--- src/rtl/rom_loader.sv ---
// Boot-time copier: streams LENGTH words from an async-read ROM into main memory
// at BASE_ADDR over a valid/ready write port, holding the CPU via busy until done.
module rom_loader #(
  parameter int ROM_ADDR_WIDTH = 8,
  parameter int DATA_WIDTH     = 16,
  parameter int MEM_ADDR_WIDTH = 16,
  parameter int LENGTH         = 256,
  parameter logic [MEM_ADDR_WIDTH-1:0] BASE_ADDR = 16'h3000
) (
  input  logic                      clk,
  input  logic                      rst,
  input  logic                      start,
  output logic [ROM_ADDR_WIDTH-1:0] rom_addr,
  input  logic [DATA_WIDTH-1:0]     rom_data,
  output logic [MEM_ADDR_WIDTH-1:0] mem_addr,
  output logic [DATA_WIDTH-1:0]     mem_wdata,
  output logic                      mem_we,
  input  logic                      mem_ready,
  output logic                      busy,
  output logic                      done,
  output logic [ROM_ADDR_WIDTH:0]   count
);

  // One extra bit so a full-ROM copy (LENGTH = 2^ROM_ADDR_WIDTH) can be counted.
  localparam int IW = ROM_ADDR_WIDTH + 1;
  localparam bit EMPTY = (LENGTH == 0);
  localparam logic [IW-1:0] LAST = EMPTY ? '0 : IW'(LENGTH - 1);

  typedef enum logic [1:0] {IDLE, READ, WRITE, DONE} state_t;

  state_t                    state, state_n;
  logic [IW-1:0]             index, index_n;
  logic [ROM_ADDR_WIDTH-1:0] rom_addr_n;
  logic [MEM_ADDR_WIDTH-1:0] mem_addr_n;
  logic [DATA_WIDTH-1:0]     mem_wdata_n;
  logic [IW-1:0]             count_n;

  // NOTE: state registers use non-blocking (<=) so every register samples the
  // pre-edge values computed below, regardless of process ordering.
  always_ff @(posedge clk) begin
    if (rst) begin
      state     <= IDLE;
      index     <= '0;
      rom_addr  <= '0;
      mem_addr  <= '0;
      mem_wdata <= '0;
      count     <= '0;
    end else begin
      state     <= state_n;
      index     <= index_n;
      rom_addr  <= rom_addr_n;
      mem_addr  <= mem_addr_n;
      mem_wdata <= mem_wdata_n;
      count     <= count_n;
    end
  end

  always_comb begin
    // NOTE: every output of this block is defaulted first so no path through
    // the case statement leaves a signal unassigned (which would infer a latch).
    state_n     = state;
    index_n     = index;
    rom_addr_n  = rom_addr;
    mem_addr_n  = mem_addr;
    mem_wdata_n = mem_wdata;
    count_n     = count;

    case (state)
      IDLE, DONE: begin
        if (start) begin
          count_n = '0;
          if (EMPTY) begin
            state_n = DONE;
          end else begin
            state_n    = READ;
            index_n    = '0;
            rom_addr_n = '0;
          end
        end
      end
      READ: begin
        mem_wdata_n = rom_data;
        // Address wraps silently past the top of memory.
        mem_addr_n  = BASE_ADDR + MEM_ADDR_WIDTH'(index);
        state_n     = WRITE;
      end
      WRITE: begin
        if (mem_ready) begin
          count_n = count + 1'b1;
          index_n = index + 1'b1;
          if (index == LAST) begin
            state_n = DONE;
          end else begin
            state_n    = READ;
            rom_addr_n = ROM_ADDR_WIDTH'(index + 1'b1);
          end
        end
      end
      default: state_n = IDLE;
    endcase
  end

  assign busy   = (state == READ) || (state == WRITE);
  assign done   = (state == DONE);
  assign mem_we = (state == WRITE);

endmodule
--- config.mk ---
export PLATFORM = asap7
export DESIGN_NAME = rom_loader
export DESIGN_NICKNAME = d
export VERILOG_FILES = /design/src/rtl/rom_loader.sv
export SDC_FILE = /design/constraint.sdc
export NUM_CORES = 1
export LEC_CHECK = 0
export ABC_AREA = 1
export BUFFER_PORTS_ARGS = -buffer_cell BUFx3_ASAP7_75t_R
export CAP_MARGIN = 25
export CORE_MARGIN = 0.5
export CORE_UTILIZATION = 55
export CORNER = BC
export DETAILED_ROUTE_END_ITERATION = 12
export PLACE_DENSITY = 0.82
export SETUP_SLACK_MARGIN = 5.0
export SYNTH_ARGS = -nofsm -noshare
export SYNTH_HDL_FRONTEND = slang
export SYNTH_SLANG_ARGS = --single-unit
--- constraint.sdc ---
# times in ps, capacitances in fF
create_clock -name clk -period 210 [get_ports clk]
set_clock_uncertainty 10 [all_clocks]
set_input_delay 21 -clock clk [delete_from_list [all_inputs] [get_ports clk]]
set_output_delay 21 -clock clk [all_outputs]
set_load 5 [all_outputs]
==> results of run 1 <==
## what timing repair did
action                                  CTS  global route
hold buffers                             19             0
gates resized for setup                   0             2
hold endpoints to repair                 23             0
endpoints found under the setup margin    0             4
setup buffers                             0             2
## state kept, by name, summed over array words and instances, names as in the netlist
register / cells
state: 2
index: 9
count: 9
rom_addr: 8
mem_wdata: 16
mem_addr: 10
## layer usage
metal	wire length [microns]	global-route usage	vias to the layer above
M7	0	0	-
M6	0	0	0
M5	24	0.0278	0
M4	62	0.0299	38
M3	316	0.186	146
M2	265	0.218	1416
M1	-	-	1183
## Yosys cell counts, types with 4 or more instances
library cell,n,area [sq um]
AOI21x1,24,2.80
INVx1,77,3.37
NAND3x1,5,0.802
OA21x2,4,0.408
NAND2x1,55,4.81
DFFHQNx1,54,15.7
OAI21x1,17,1.98
BUFx2,17,1.24
AND2x2,4,0.350
NOR2x1,24,2.10
AO21x1,6,0.525
OA211x2,25,2.92
## stage by stage
stage	power (mW)	instances	hold WS (ps)	utilization	worst slack [ps]
global route	1.07	484	0.428	0.697	7.56
global placement	0.810	455	27.1	0.661	15.0
detailed placement	0.812	455	27.0	0.661	11.1
CTS	1.04	482	1.31	0.694	5.30
finish	1.04	484	3.15	0.697	13.2
floorplan	0.746	337	25.5	-	16.2
## cell type report
class | count | area share
Multi-Input combinational cell | 178 | 0.381
Inverter | 79 | 0.0713
Clock buffer | 7 | 0.0177
Tap cell | 62 | 0.0365
Timing Repair Buffer | 98 | 0.169
Clock inverter | 1 | 0.00147
Sequential cell | 54 | 0.319
Tie cell | 5 | 0.00442
## worst max-delay path: cells and delay by family, from the launching register on
| family | cells | cell delay, ps |
|---|---|---|
| compound gates | 2 | 28 |
| buf+inv | 2 | 44 |
| flops | 1 | 55 |
| simple gates | 2 | 44 |
## power by group through the flow
stage	Sequential, mW	Clock (mW)	Combinational, mW
5_1_grt	0.462	0.245	0.363
3_5_place_dp	0.476	0	0.337
4_1_cts	0.461	0.236	0.346
6_report	0.461	0.233	0.349
3_3_place_gp	0.475	0	0.334
2_1_floorplan	0.473	0	0.273
## kinds of logic (layout without fill, tap and decap cells)
| kind of cell | Yosys count | count (layout) | synth area share |
|---|---|---|---|
| buffers and inverters | 100 | 185 | 0.136 |
| and+or+nand+nor | 98 | 98 | 0.238 |
| AOI/OAI and AO/OA | 78 | 78 | 0.224 |
| DFF | 54 | 54 | 0.393 |
| xor gates and xnor gates | 2 | 2 | 0.00800 |
| other | 1 | 5 | 0.00109 |
## worst max-delay path by stage
stage	slack (ps)	to	cells past startpoint
floorplan	16	rom_addr[1]	6
global placement	15	index[7]	6
detailed placement	11	index[7]	6
CTS	5	mem_we	4
global route	8	index[3]	6
finish	13	index[3]	6
## cells in the final DEF (no fill, tap or decap)
cell type,n
INVx2,1
AOI21x1,24
BUFx3,77
BUFx6f,1
NOR3x2,1
AO21x1,6
DFFHQNx2,1
NOR2x1,24
OA21x2,4
AND3x1,3
AOI211x1,2
BUFx24,1
XOR2x2,2
INVx3,1
TIELOx1,5
INVx5,1
OA211x2,25
NAND2x2,1
OAI21x1,17
BUFx4f,1
NAND2x1,55
INVx1,77
NOR2x2,1
OR2x4,2
NAND3x2,1
BUFx2,25
AND2x2,4
NAND3x1,5
DFFHQNx1,53
OR4x1,1
==> summary by stage, run 1 <==
Global route
The remaining global-route overflow is 0. Entering global routing, the biggest net connects 44 pins. The wire length of the first global-routing pass is 1.11 mm. The total routing usage reported by global routing is 0.0947. The number of global-route vias before repair is 2666.

Critical path
The category of the critical setup timing path is flop to flop. Of all nets on the critical path, the largest fanout is 11. The critical path goes through INVx2 -> NAND3x2 -> OAI21x1 -> BUFx4f -> OR2x4 -> AOI21x1. The register-to-register setup slack is between 10 and 15 ps.

The depth of the worst register-to-register path is 6. At the worst endpoint, the required time is between 200 and 250 ps. The element type at the critical path start is a flop. The worst reg2reg path endpoint is index[3].

STA classifies the critical path endpoint as a flop. The beginning of the worst register-to-register path is state[1]. On the critical path, the stage with the largest delay is an instance of DFFHQNx2. The first element of the critical path is state[1].

The biggest cell delay along the critical path is 55 ps. The arrival time of data at the critical path endpoint is 219 ps.

Worst hold path
Along the worst hold path, the cell count comes to 4. The worst hold path terminates at state[0]. The critical hold path startpoint is start.

The classification of the worst-slack hold path is primary input to flop.

STA
Setup repair after global routing left no endpoint under its margin. Headroom to the max-slew limit came out at 0.798. The post-layout minimum cycle time is 197 ps. The slew at the pin closest to its max-slew limit is 64.5 ps. The total negative slack is 0 ps. For this run, the top clock speed supported by timing is 5080 MHz. Of the available clock period, the critical path in the final layout requires 0.937. The max-slew violation count came to 0. The number of endpoints with negative hold slack in the final report is 0.

Setup violations remaining at the end of the flow were counted as 0.

Die
Measured along the y axis, the die boundary spans 9.54 microns. The core area is 71.0 sq um. The placement row count is 31.

The die area is around 90 sq um. The die is 9.54 microns wide. For this configuration, the core starts out at a cell density of 0.565.

Pin placement for this block handled 72 I/O pins.

Cells and area
The sequential cells in the finished layout cover a total of around 16 sq um. Compared with the post-synthesis result, the final layout area differs by 23.4%. The final antenna diode count is 0. The finished cells cover 49.5 sq um.

The net count reported at finish is 441. The multi-input gate area in the final layout is 18.8 sq um. The layout has 382 filler cells. The fraction of layout cells with a size suffix above 1 is 0.355.

Detailed routing
The routed design has 669 microns of wire. The count of routing violations after the opening detailed-route iteration is 68. The count of nets left with antenna violations once routing finished came out at 0. The detailed-routing iteration count for the pre-antenna-repair pass is 4.

The routed layout has 2783 vias. The mean routed wirelength per cell is 1.38 microns. The number of vias per cell is 5.75. The total DRC errors in the routed layout is 0.

Power and ir drop
The worst-case IR drop observed on VDD is 0.00620 V. The share of total power dissipated in combinational logic is 0.335. The share of total power dissipated in sequential elements is 0.442. The clock network power share is 0.223. The analysis attributes to cell leakage a power of ~31 nW. The switching part of the total is 0.340. The net switching power of the design is 355 uW. The cell internal power dissipation is 688 uW. The power density over cell area is 21100 nW/um^2.

Synthesis
The async set-or-reset flop fraction in the synthesized netlist is 0. The synthesized netlist contains 26 unique library cells. Synthesis inferred 54 register bits. For this run, the number of Yosys warnings is 1. Counting every instance in the synthesized netlist gives roughly 330.

Summing every instance area after synthesis gives 40.1 sq um. A synthesized cell averages roughly 0.12 sq um. Of the synthesized area, sequential elements account for 0.393. The most frequently used flop master after synthesis is DFFHQNx1.

Job
The tool flagged a number of max-cap violations equal to 0.

Clocking
The TritonCTS buffer count is 5. The cell at the root of the clock tree is BUFx2. The deepest level of the CTS H-tree is 2. The count of clock tree sinks is 54. The clock network latency to the later pin of the worst-skew pair is 43 ps.

The largest buffer count on any clock path is 2. The clock tree from TritonCTS is done. After clock tree synthesis, the clock-pin slew on the worst setup and hold paths is 36 ps.

Placed design
The global placer's final weighted congestion is 0.502. The number of buffers added on ports is 66. The sum of net half-perimeters after detailed placement is just under 500 microns. The area after detailed placement is about 47 sq um.

Outcome
The flow ran to the end, and the final reports show no timing, DRC or antenna violations.
No activity file was read; power rests on OpenSTA's default activity.
==> run 2: changes to the inputs <==
--- a/config.mk
+++ b/config.mk
@@ -7,8 +7,7 @@
 export LEC_CHECK = 0
 export ABC_AREA = 1
 export BUFFER_PORTS_ARGS = -buffer_cell BUFx3_ASAP7_75t_R
-export CAP_MARGIN = 25
-export CORE_MARGIN = 0.5
+export CORE_MARGIN = 2
 export CORE_UTILIZATION = 55
 export CORNER = BC
 export DETAILED_ROUTE_END_ITERATION = 12
==> run 2 against run 1 <==
Clock-buffer cell count down 1. First-iteration DRC count fell by 38%. Non-clock buffer count grew 4. Critical path depth is 2 lower. Global-route usage down 3.3 points. Combinational power up 4%. Die area is 73% higher. Via count is 1.6% higher.
==> summary by stage, run 2 (synthesis gave the netlist of run 1 again) <==
Critical path
The beginning of the worst register-to-register path is state[0]. The most critical setup path has its startpoint at state[0]. The cell at the slowest stage of the critical path is DFFHQNx2. The worst register-to-register path has a setup slack of 13 ps.

The type of destination of the critical path is an output pin. Traced cell by cell, the critical path runs through BUFx3 -> INVx1 -> NOR2x2 -> BUFx3. The most frequent cell on the critical path is BUFx3.

For this run, the slowest stage of the critical path takes between 50 and 60 ps. The category of the critical setup timing path is flop to output pin. The required time of the worst setup path is 179 ps. Along the worst path, the maximum fanout reaches 5.

The worst setup path is launched from a flop. The arrival time of data at the critical path endpoint is 169 ps.

Die
In this run the vertical extent of the chip is around 13 microns. The total area inside the core boundary comes to 71.0 sq um. The number of placed I/O pins is 72.

The x dimension of the die is 12.5 microns. The placement row count is 31. The initial cell density of the core is 0.565. The die covers approximately 160 sq um.

Detailed routing
The number of vias per cell is 5.79. For this run, the detailed router's first-pass iteration total came to 4. The sum of routed wire length over all layers is 768 microns.

After detailed routing, the number of remaining DRC violations is 0. The mean routed wirelength per cell is 1.57 microns. In this run the remaining antenna-violating nets after routing total 0. The detailed router finished its first iteration with 42 violations.

The routed layout has 2827 vias.

STA
In the final timing run, aggregate negative setup slack is 0 ps. The final count of negative-setup-slack endpoints is 0. The slew at the pin closest to its max-slew limit is 77.1 ps.

The relative slew slack is 0.759. Setup repair after global routing could not meet its margin everywhere. Final hold analysis gives a worst-case slack of 3.59 ps.

Dividing the final minimum period by the clock period gives 0.950. Setup slack on the critical path of the routed design comes to 10.4 ps. The max-slew violation count is 0. The number of endpoints with negative hold slack in the final report came to 0. The highest attainable clock frequency is ~5000 MHz. The post-layout minimum cycle time is between 150 and 200 ps.

Job
Max-cap violations in this run came to 0.

Power and ir drop
The leakage power is 31.5 nW. In this run the power density over the cells is between 20000 and 25000 nW/um^2. VDD sags by at most 0.00540 V.

Clocking
The clock passes through at most 2 buffers. The post-CTS clock slew at the launch and capture registers of the worst setup and hold paths is approximately 35 ps. The count of clock tree sinks is between 50 and 60. TritonCTS created 5 clock buffers. The H-tree was split into 2 levels.

The clock network latency to the later pin of the worst-skew pair is 44 ps. TritonCTS built the clock tree. CTS placed an instance of BUFx2 at the clock tree root.

Global route
The wire length of the first global-routing pass is around 1.3 mm. The total routing usage reported by global routing is 0.0614. The remaining global-route overflow is 0. The number of global-route vias before repair was 2725. The pin count of the biggest net entering global routing is between 50 and 60.

Cells and area
Counting flops per register, the top entry is mem_wdata. The final non-filler cell total is 488. The post-route cell area is 49.6 sq um. The register with the most flip-flops in the layout has 16 of them. From synthesis to final layout, the design area changed by 23.7%.

The net count reported at finish is 445. In the final layout, the registers with the most flip-flops are mem_wdata x16, mem_addr x10. The total of fill cells in the finished design is 367.

Leaving out fill and tap cells, the most frequent cells in the layout are BUFx3, INVx1, NAND2x1. 0 antenna diodes ended up in the layout. Leaving out fill and tap cells, the most frequent cell in the layout is BUFx3. Of the cells placed in the final design, the portion with a size suffix greater than 1 is 0.366.

Placed design
After detailed placement, the design holds a cell count of 454. Once detailed placement completed, the half-perimeter wirelength came to between 500 and 600 microns. The number of buffers added on ports is 66. The placed instances occupy a cell area of 46.8 sq um. Prior to clock tree synthesis, the placed netlist has a worst setup slack of 3.13 ps. The global placer's final weighted congestion is 0.532.

Worst hold path
The classification of the worst-slack hold path is primary input to flop. The worst hold path begins at start.

Outcome
The flow ran to the end, and the final reports show no timing, DRC or antenna violations.
## run 2: repair_timing
action | CTS | global route
hold buffers | 20 | 0
resized for setup | 2 | 1
setup buffers | 2 | 4
endpoints found under the setup margin | 4 | 3
endpoints found under the hold margin | 23 | 0
gates cloned | 0 | 0
pin swaps | 0 | 0
## run 2: worst paths after layout
kind,endpoint,cells after the start
worst max-delay path,mem_we,4
worst min-delay path,state[0],4
worst max register to register,index[7],6
worst min register to register,rom_addr[3],3
## run 2: through the flow
| stage | total power [mW] | utilization |
|---|---|---|
| after global routing | 1.03 | 0.699 |
| after floorplan | 0.746 | - |
| after CTS | 0.990 | 0.692 |
| after global placement | 0.809 | 0.660 |
| after detailed placement | 0.812 | 0.660 |
| final | 0.999 | 0.699 |
## run 2: layout make-up
| class | instances | area [sq um] | share of cell area |
|---|---|---|---|
| Inverter | 79 | 3.53 | 0.0711 |
| Clock inverter | 2 | 0.146 | 0.00294 |
| Tie cell | 5 | 0.219 | 0.00441 |
| Tap cell | 62 | 1.81 | 0.0364 |
| Timing Repair Buffer | 102 | 8.75 | 0.176 |
| Multi-Input combinational cell | 178 | 18.9 | 0.381 |
| Sequential cell | 54 | 15.8 | 0.318 |
| Clock buffer | 6 | 0.481 | 0.00970 |
## run 2: where the power goes
part / internal [mW] / switching (mW) / leakage (nW)
clock: 0.0500 / 0.125 / 0.402
sequential: 0.445 / 0.0157 / 8.92
combinational: 0.146 / 0.217 / 22.2
total: 0.641 / 0.358 / 31.5
## run 2: layer usage
| metal | global-route usage | vias to the layer above | wire (microns) |
|---|---|---|---|
| M1 | - | 1191 | - |
| M7 | 0 | - | 0 |
| M2 | 0.135 | 1458 | 295 |
| M5 | 0.0189 | 0 | 39 |
| M4 | 0.0264 | 37 | 78 |
| M6 | 0 | 0 | 0 |
| M3 | 0.119 | 141 | 355 |
## run 2: critical path, delay by kind of cell, from the launching register on
family,cells,cell delay (ps)
buffers and inverters,3,58
DFF,1,51
and+or+nand+nor,1,16
==> run 3: changes to the inputs <==
--- a/config.mk
+++ b/config.mk
@@ -6,7 +6,7 @@
 export NUM_CORES = 1
 export LEC_CHECK = 0
 export ABC_AREA = 1
-export BUFFER_PORTS_ARGS = -buffer_cell BUFx3_ASAP7_75t_R
+export BUFFER_PORTS_ARGS = -buffer_cell BUFx2_ASAP7_75t_R
 export CORE_MARGIN = 2
 export CORE_UTILIZATION = 55
 export CORNER = BC
==> run 3 against run 2 <==
Via count down 1.7%. Sequential share of layout area up 0.83 points. Setup slack better by 1.1 ps. Clock-buffer cell count up 1. Largest cell class unchanged.
==> summary by stage, run 3 (synthesis gave the netlist of run 1 again) <==
Critical path
The depth of the worst register-to-register path is 6. Data on the critical path is required at its endpoint by around 230 ps. In this run the worst setup path begins at state[0]. STA classifies the critical path endpoint as a flop. The register-to-register setup slack is 12 ps. The beginning of the worst register-to-register path is state[0].

The category of the critical setup timing path is flop to flop. In this run the critical register-to-register path is captured at index[7]. Of all nets on the critical path, the largest fanout is 12. STA puts the critical path data arrival time at approximately 220 ps. STA classifies the critical path startpoint as a flop. The capture point of the critical path is index[7].

Cells and area
The share of the core filled with cells is 0.681. The most common cell after layout, fill and taps aside is BUFx2. In the final layout, the registers with the most flip-flops are mem_wdata x16, mem_addr x10. The final antenna diode count is 0.

In the final layout, the share of cells above drive strength 1 is 0.355. Leaving out fill and tap cells, the most frequent cells in the layout are BUFx2, INVx1, NAND2x1. The net count reported at finish is 439. The signed area change from the synthesized netlist to the final layout is 20.4%. The most flop-heavy register is mem_wdata. The flip-flop count of the largest register after layout is 16.

Detailed routing
The detailed router finished its first iteration with 49 violations. Dividing the detail-routed via count by the number of cells gives roughly 5.8. The mean routed wirelength per cell is 1.56 microns. The pre-antenna-repair detailed-routing pass consisted of 3 iterations. Detailed routing inserted a total of 2779 vias. The total DRC errors in the routed layout is 0. The sum of routed wire length over all layers is 752 microns.

The routed design uses 342 microns of M3 wire. Once detail routing completed, the nets flagged for antenna violations numbered 0. For this block, wires on M2 add up to 316 microns. The length of routed M4 wiring is 59 microns.

Power and ir drop
For this design the static power due to leakage is 29.4 nW. In this run the power density over the cells is 20600 nW/um^2. The worst-case IR drop observed on VDD is roughly 0.0054 V.

Global route
The first global-routing pass estimated 1.23 mm of wire. Summed over all layers, the global routing overflow is 0. The number of global-route vias before repair was 2692. Across every metal layer, demand over resource in global routing totals 0.0597. Entering global routing, the biggest net connects 38 pins.

STA
The max-slew violation count came to 0. The worst path needs 198 ps of the cycle, external delays included. The smallest setup slack after layout is 11.6 ps.

Setup repair after global routing could not meet its margin everywhere. For the pin with the worst max-slew slack, the measured transition is 75.7 ps. In the finished design, the share of the clock period the worst path needs comes to 0.945.

The relative slew slack is 0.764. Derived from the worst setup path, the maximum achievable clock frequency is 5040 MHz. The final count of negative-setup-slack endpoints is 0. The number of endpoints with negative hold slack in the final report is 0. The total negative slack is 0 ps.

Outcome
The flow ran to the end, and the final reports show no timing, DRC or antenna violations.

Clocking
Clock-pin slew was measured on the worst setup and hold paths at 35 ps. The clock tree from TritonCTS is done. The clock passes through at most 2 buffers. The deepest level of the CTS H-tree is 2. Clock tree synthesis selected as its root buffer the cell BUFx2. The count of clock tree sinks is between 50 and 60. Clock latency on the worst-skew pair, taken at its later pin, is 44 ps. In this run, CTS created clock tree buffers numbering 5.

Placed design
Detailed placement ended at an HPWL of approximately 590 microns. The number of buffers added on ports is 66. The global placer's final weighted congestion is roughly 0.53. Before CTS, the worst setup slack after placement is 19.4 ps.

Job
The tool flagged a number of max-cap violations equal to 0.

Die
The number of placed I/O pins is 72. The x dimension of the die is 12.5 microns. The placement row count is 31. The die area is 157 sq um. The core area is about 71 sq um.

In this run the vertical extent of the chip is 12.5 microns. For this configuration, the core starts out at a cell density of 0.565.

Worst hold path
The worst hold path belongs to the class primary input to flop.
run 3: final cells by class:
| cell class | count | area (sq um) |
|---|---|---|
| fill | 398 | 22.7 |
| multi-input combinational | 178 | 18.9 |
| sequential | 54 | 15.8 |
| timing repair buffer | 96 | 7.30 |
| inverter | 79 | 3.53 |
| tap | 62 | 1.81 |
| clock buffer | 7 | 0.671 |
| tie | 5 | 0.219 |
| clock inverter | 1 | 0.102 |
run 3: how the worst min path moves through the flow:
stage	from	end	slack, ps	depth (start not counted)
after CTS	start	state[0]	4	4
after detailed placement	rst	index[6]	28	2
after global routing	rst	index[6]	4	4
after floorplan	mem_ready	rom_addr[0]	25	3
final	rst	index[6]	5	4
after global placement	rst	index[8]	28	2
run 3: worst max-delay path: stages, from the launching register on:
cell and delay [ps]:
DFFHQNx2 48, BUFx3 18, XOR2x2 28, OAI21x1 17
BUFx4f 25, OR2x4 28, AOI21x1 8
run 3: routing by layer:
metal,vias up,part of all wire,global-route usage
M1,1179,-,-
M2,1447,0.42,0.136
M3,110,0.45,0.116
M4,43,0.078,0.0230
M5,0,0.045,0.0154
M6,0,0,0
M7,-,0,0
run 3: per-stage QoR:
| step | hold WS [ps] | instances | area, sq um | total power, mW |
|---|---|---|---|---|
| 3_3_place_gp | 28.3 | 454 | 45.9 | 0.796 |
| 2_1_floorplan | 25.5 | 337 | 40.3 | 0.746 |
| 6_report | 4.85 | 482 | 48.3 | 0.996 |
| 3_5_place_dp | 28.4 | 454 | 45.9 | 0.799 |
| 4_1_cts | 3.97 | 482 | 48.2 | 0.999 |
| 5_1_grt | 3.61 | 482 | 48.3 | 1.03 |
run 3: repair_timing:
item	CTS	global route
pin swaps	0	1
gates resized for setup	1	2
setup buffers	1	0
hold endpoints to repair	21	0
setup endpoints to repair	1	2
hold buffers	19	0
run 3: report_power, final:
group          internal, mW  total (mW)  switching, mW  leakage, nW
clock                0.0759       0.201          0.125        0.571
combinational         0.121       0.335          0.214         19.9
sequential            0.445       0.460         0.0152         8.88
total                 0.641       0.996          0.354         29.4
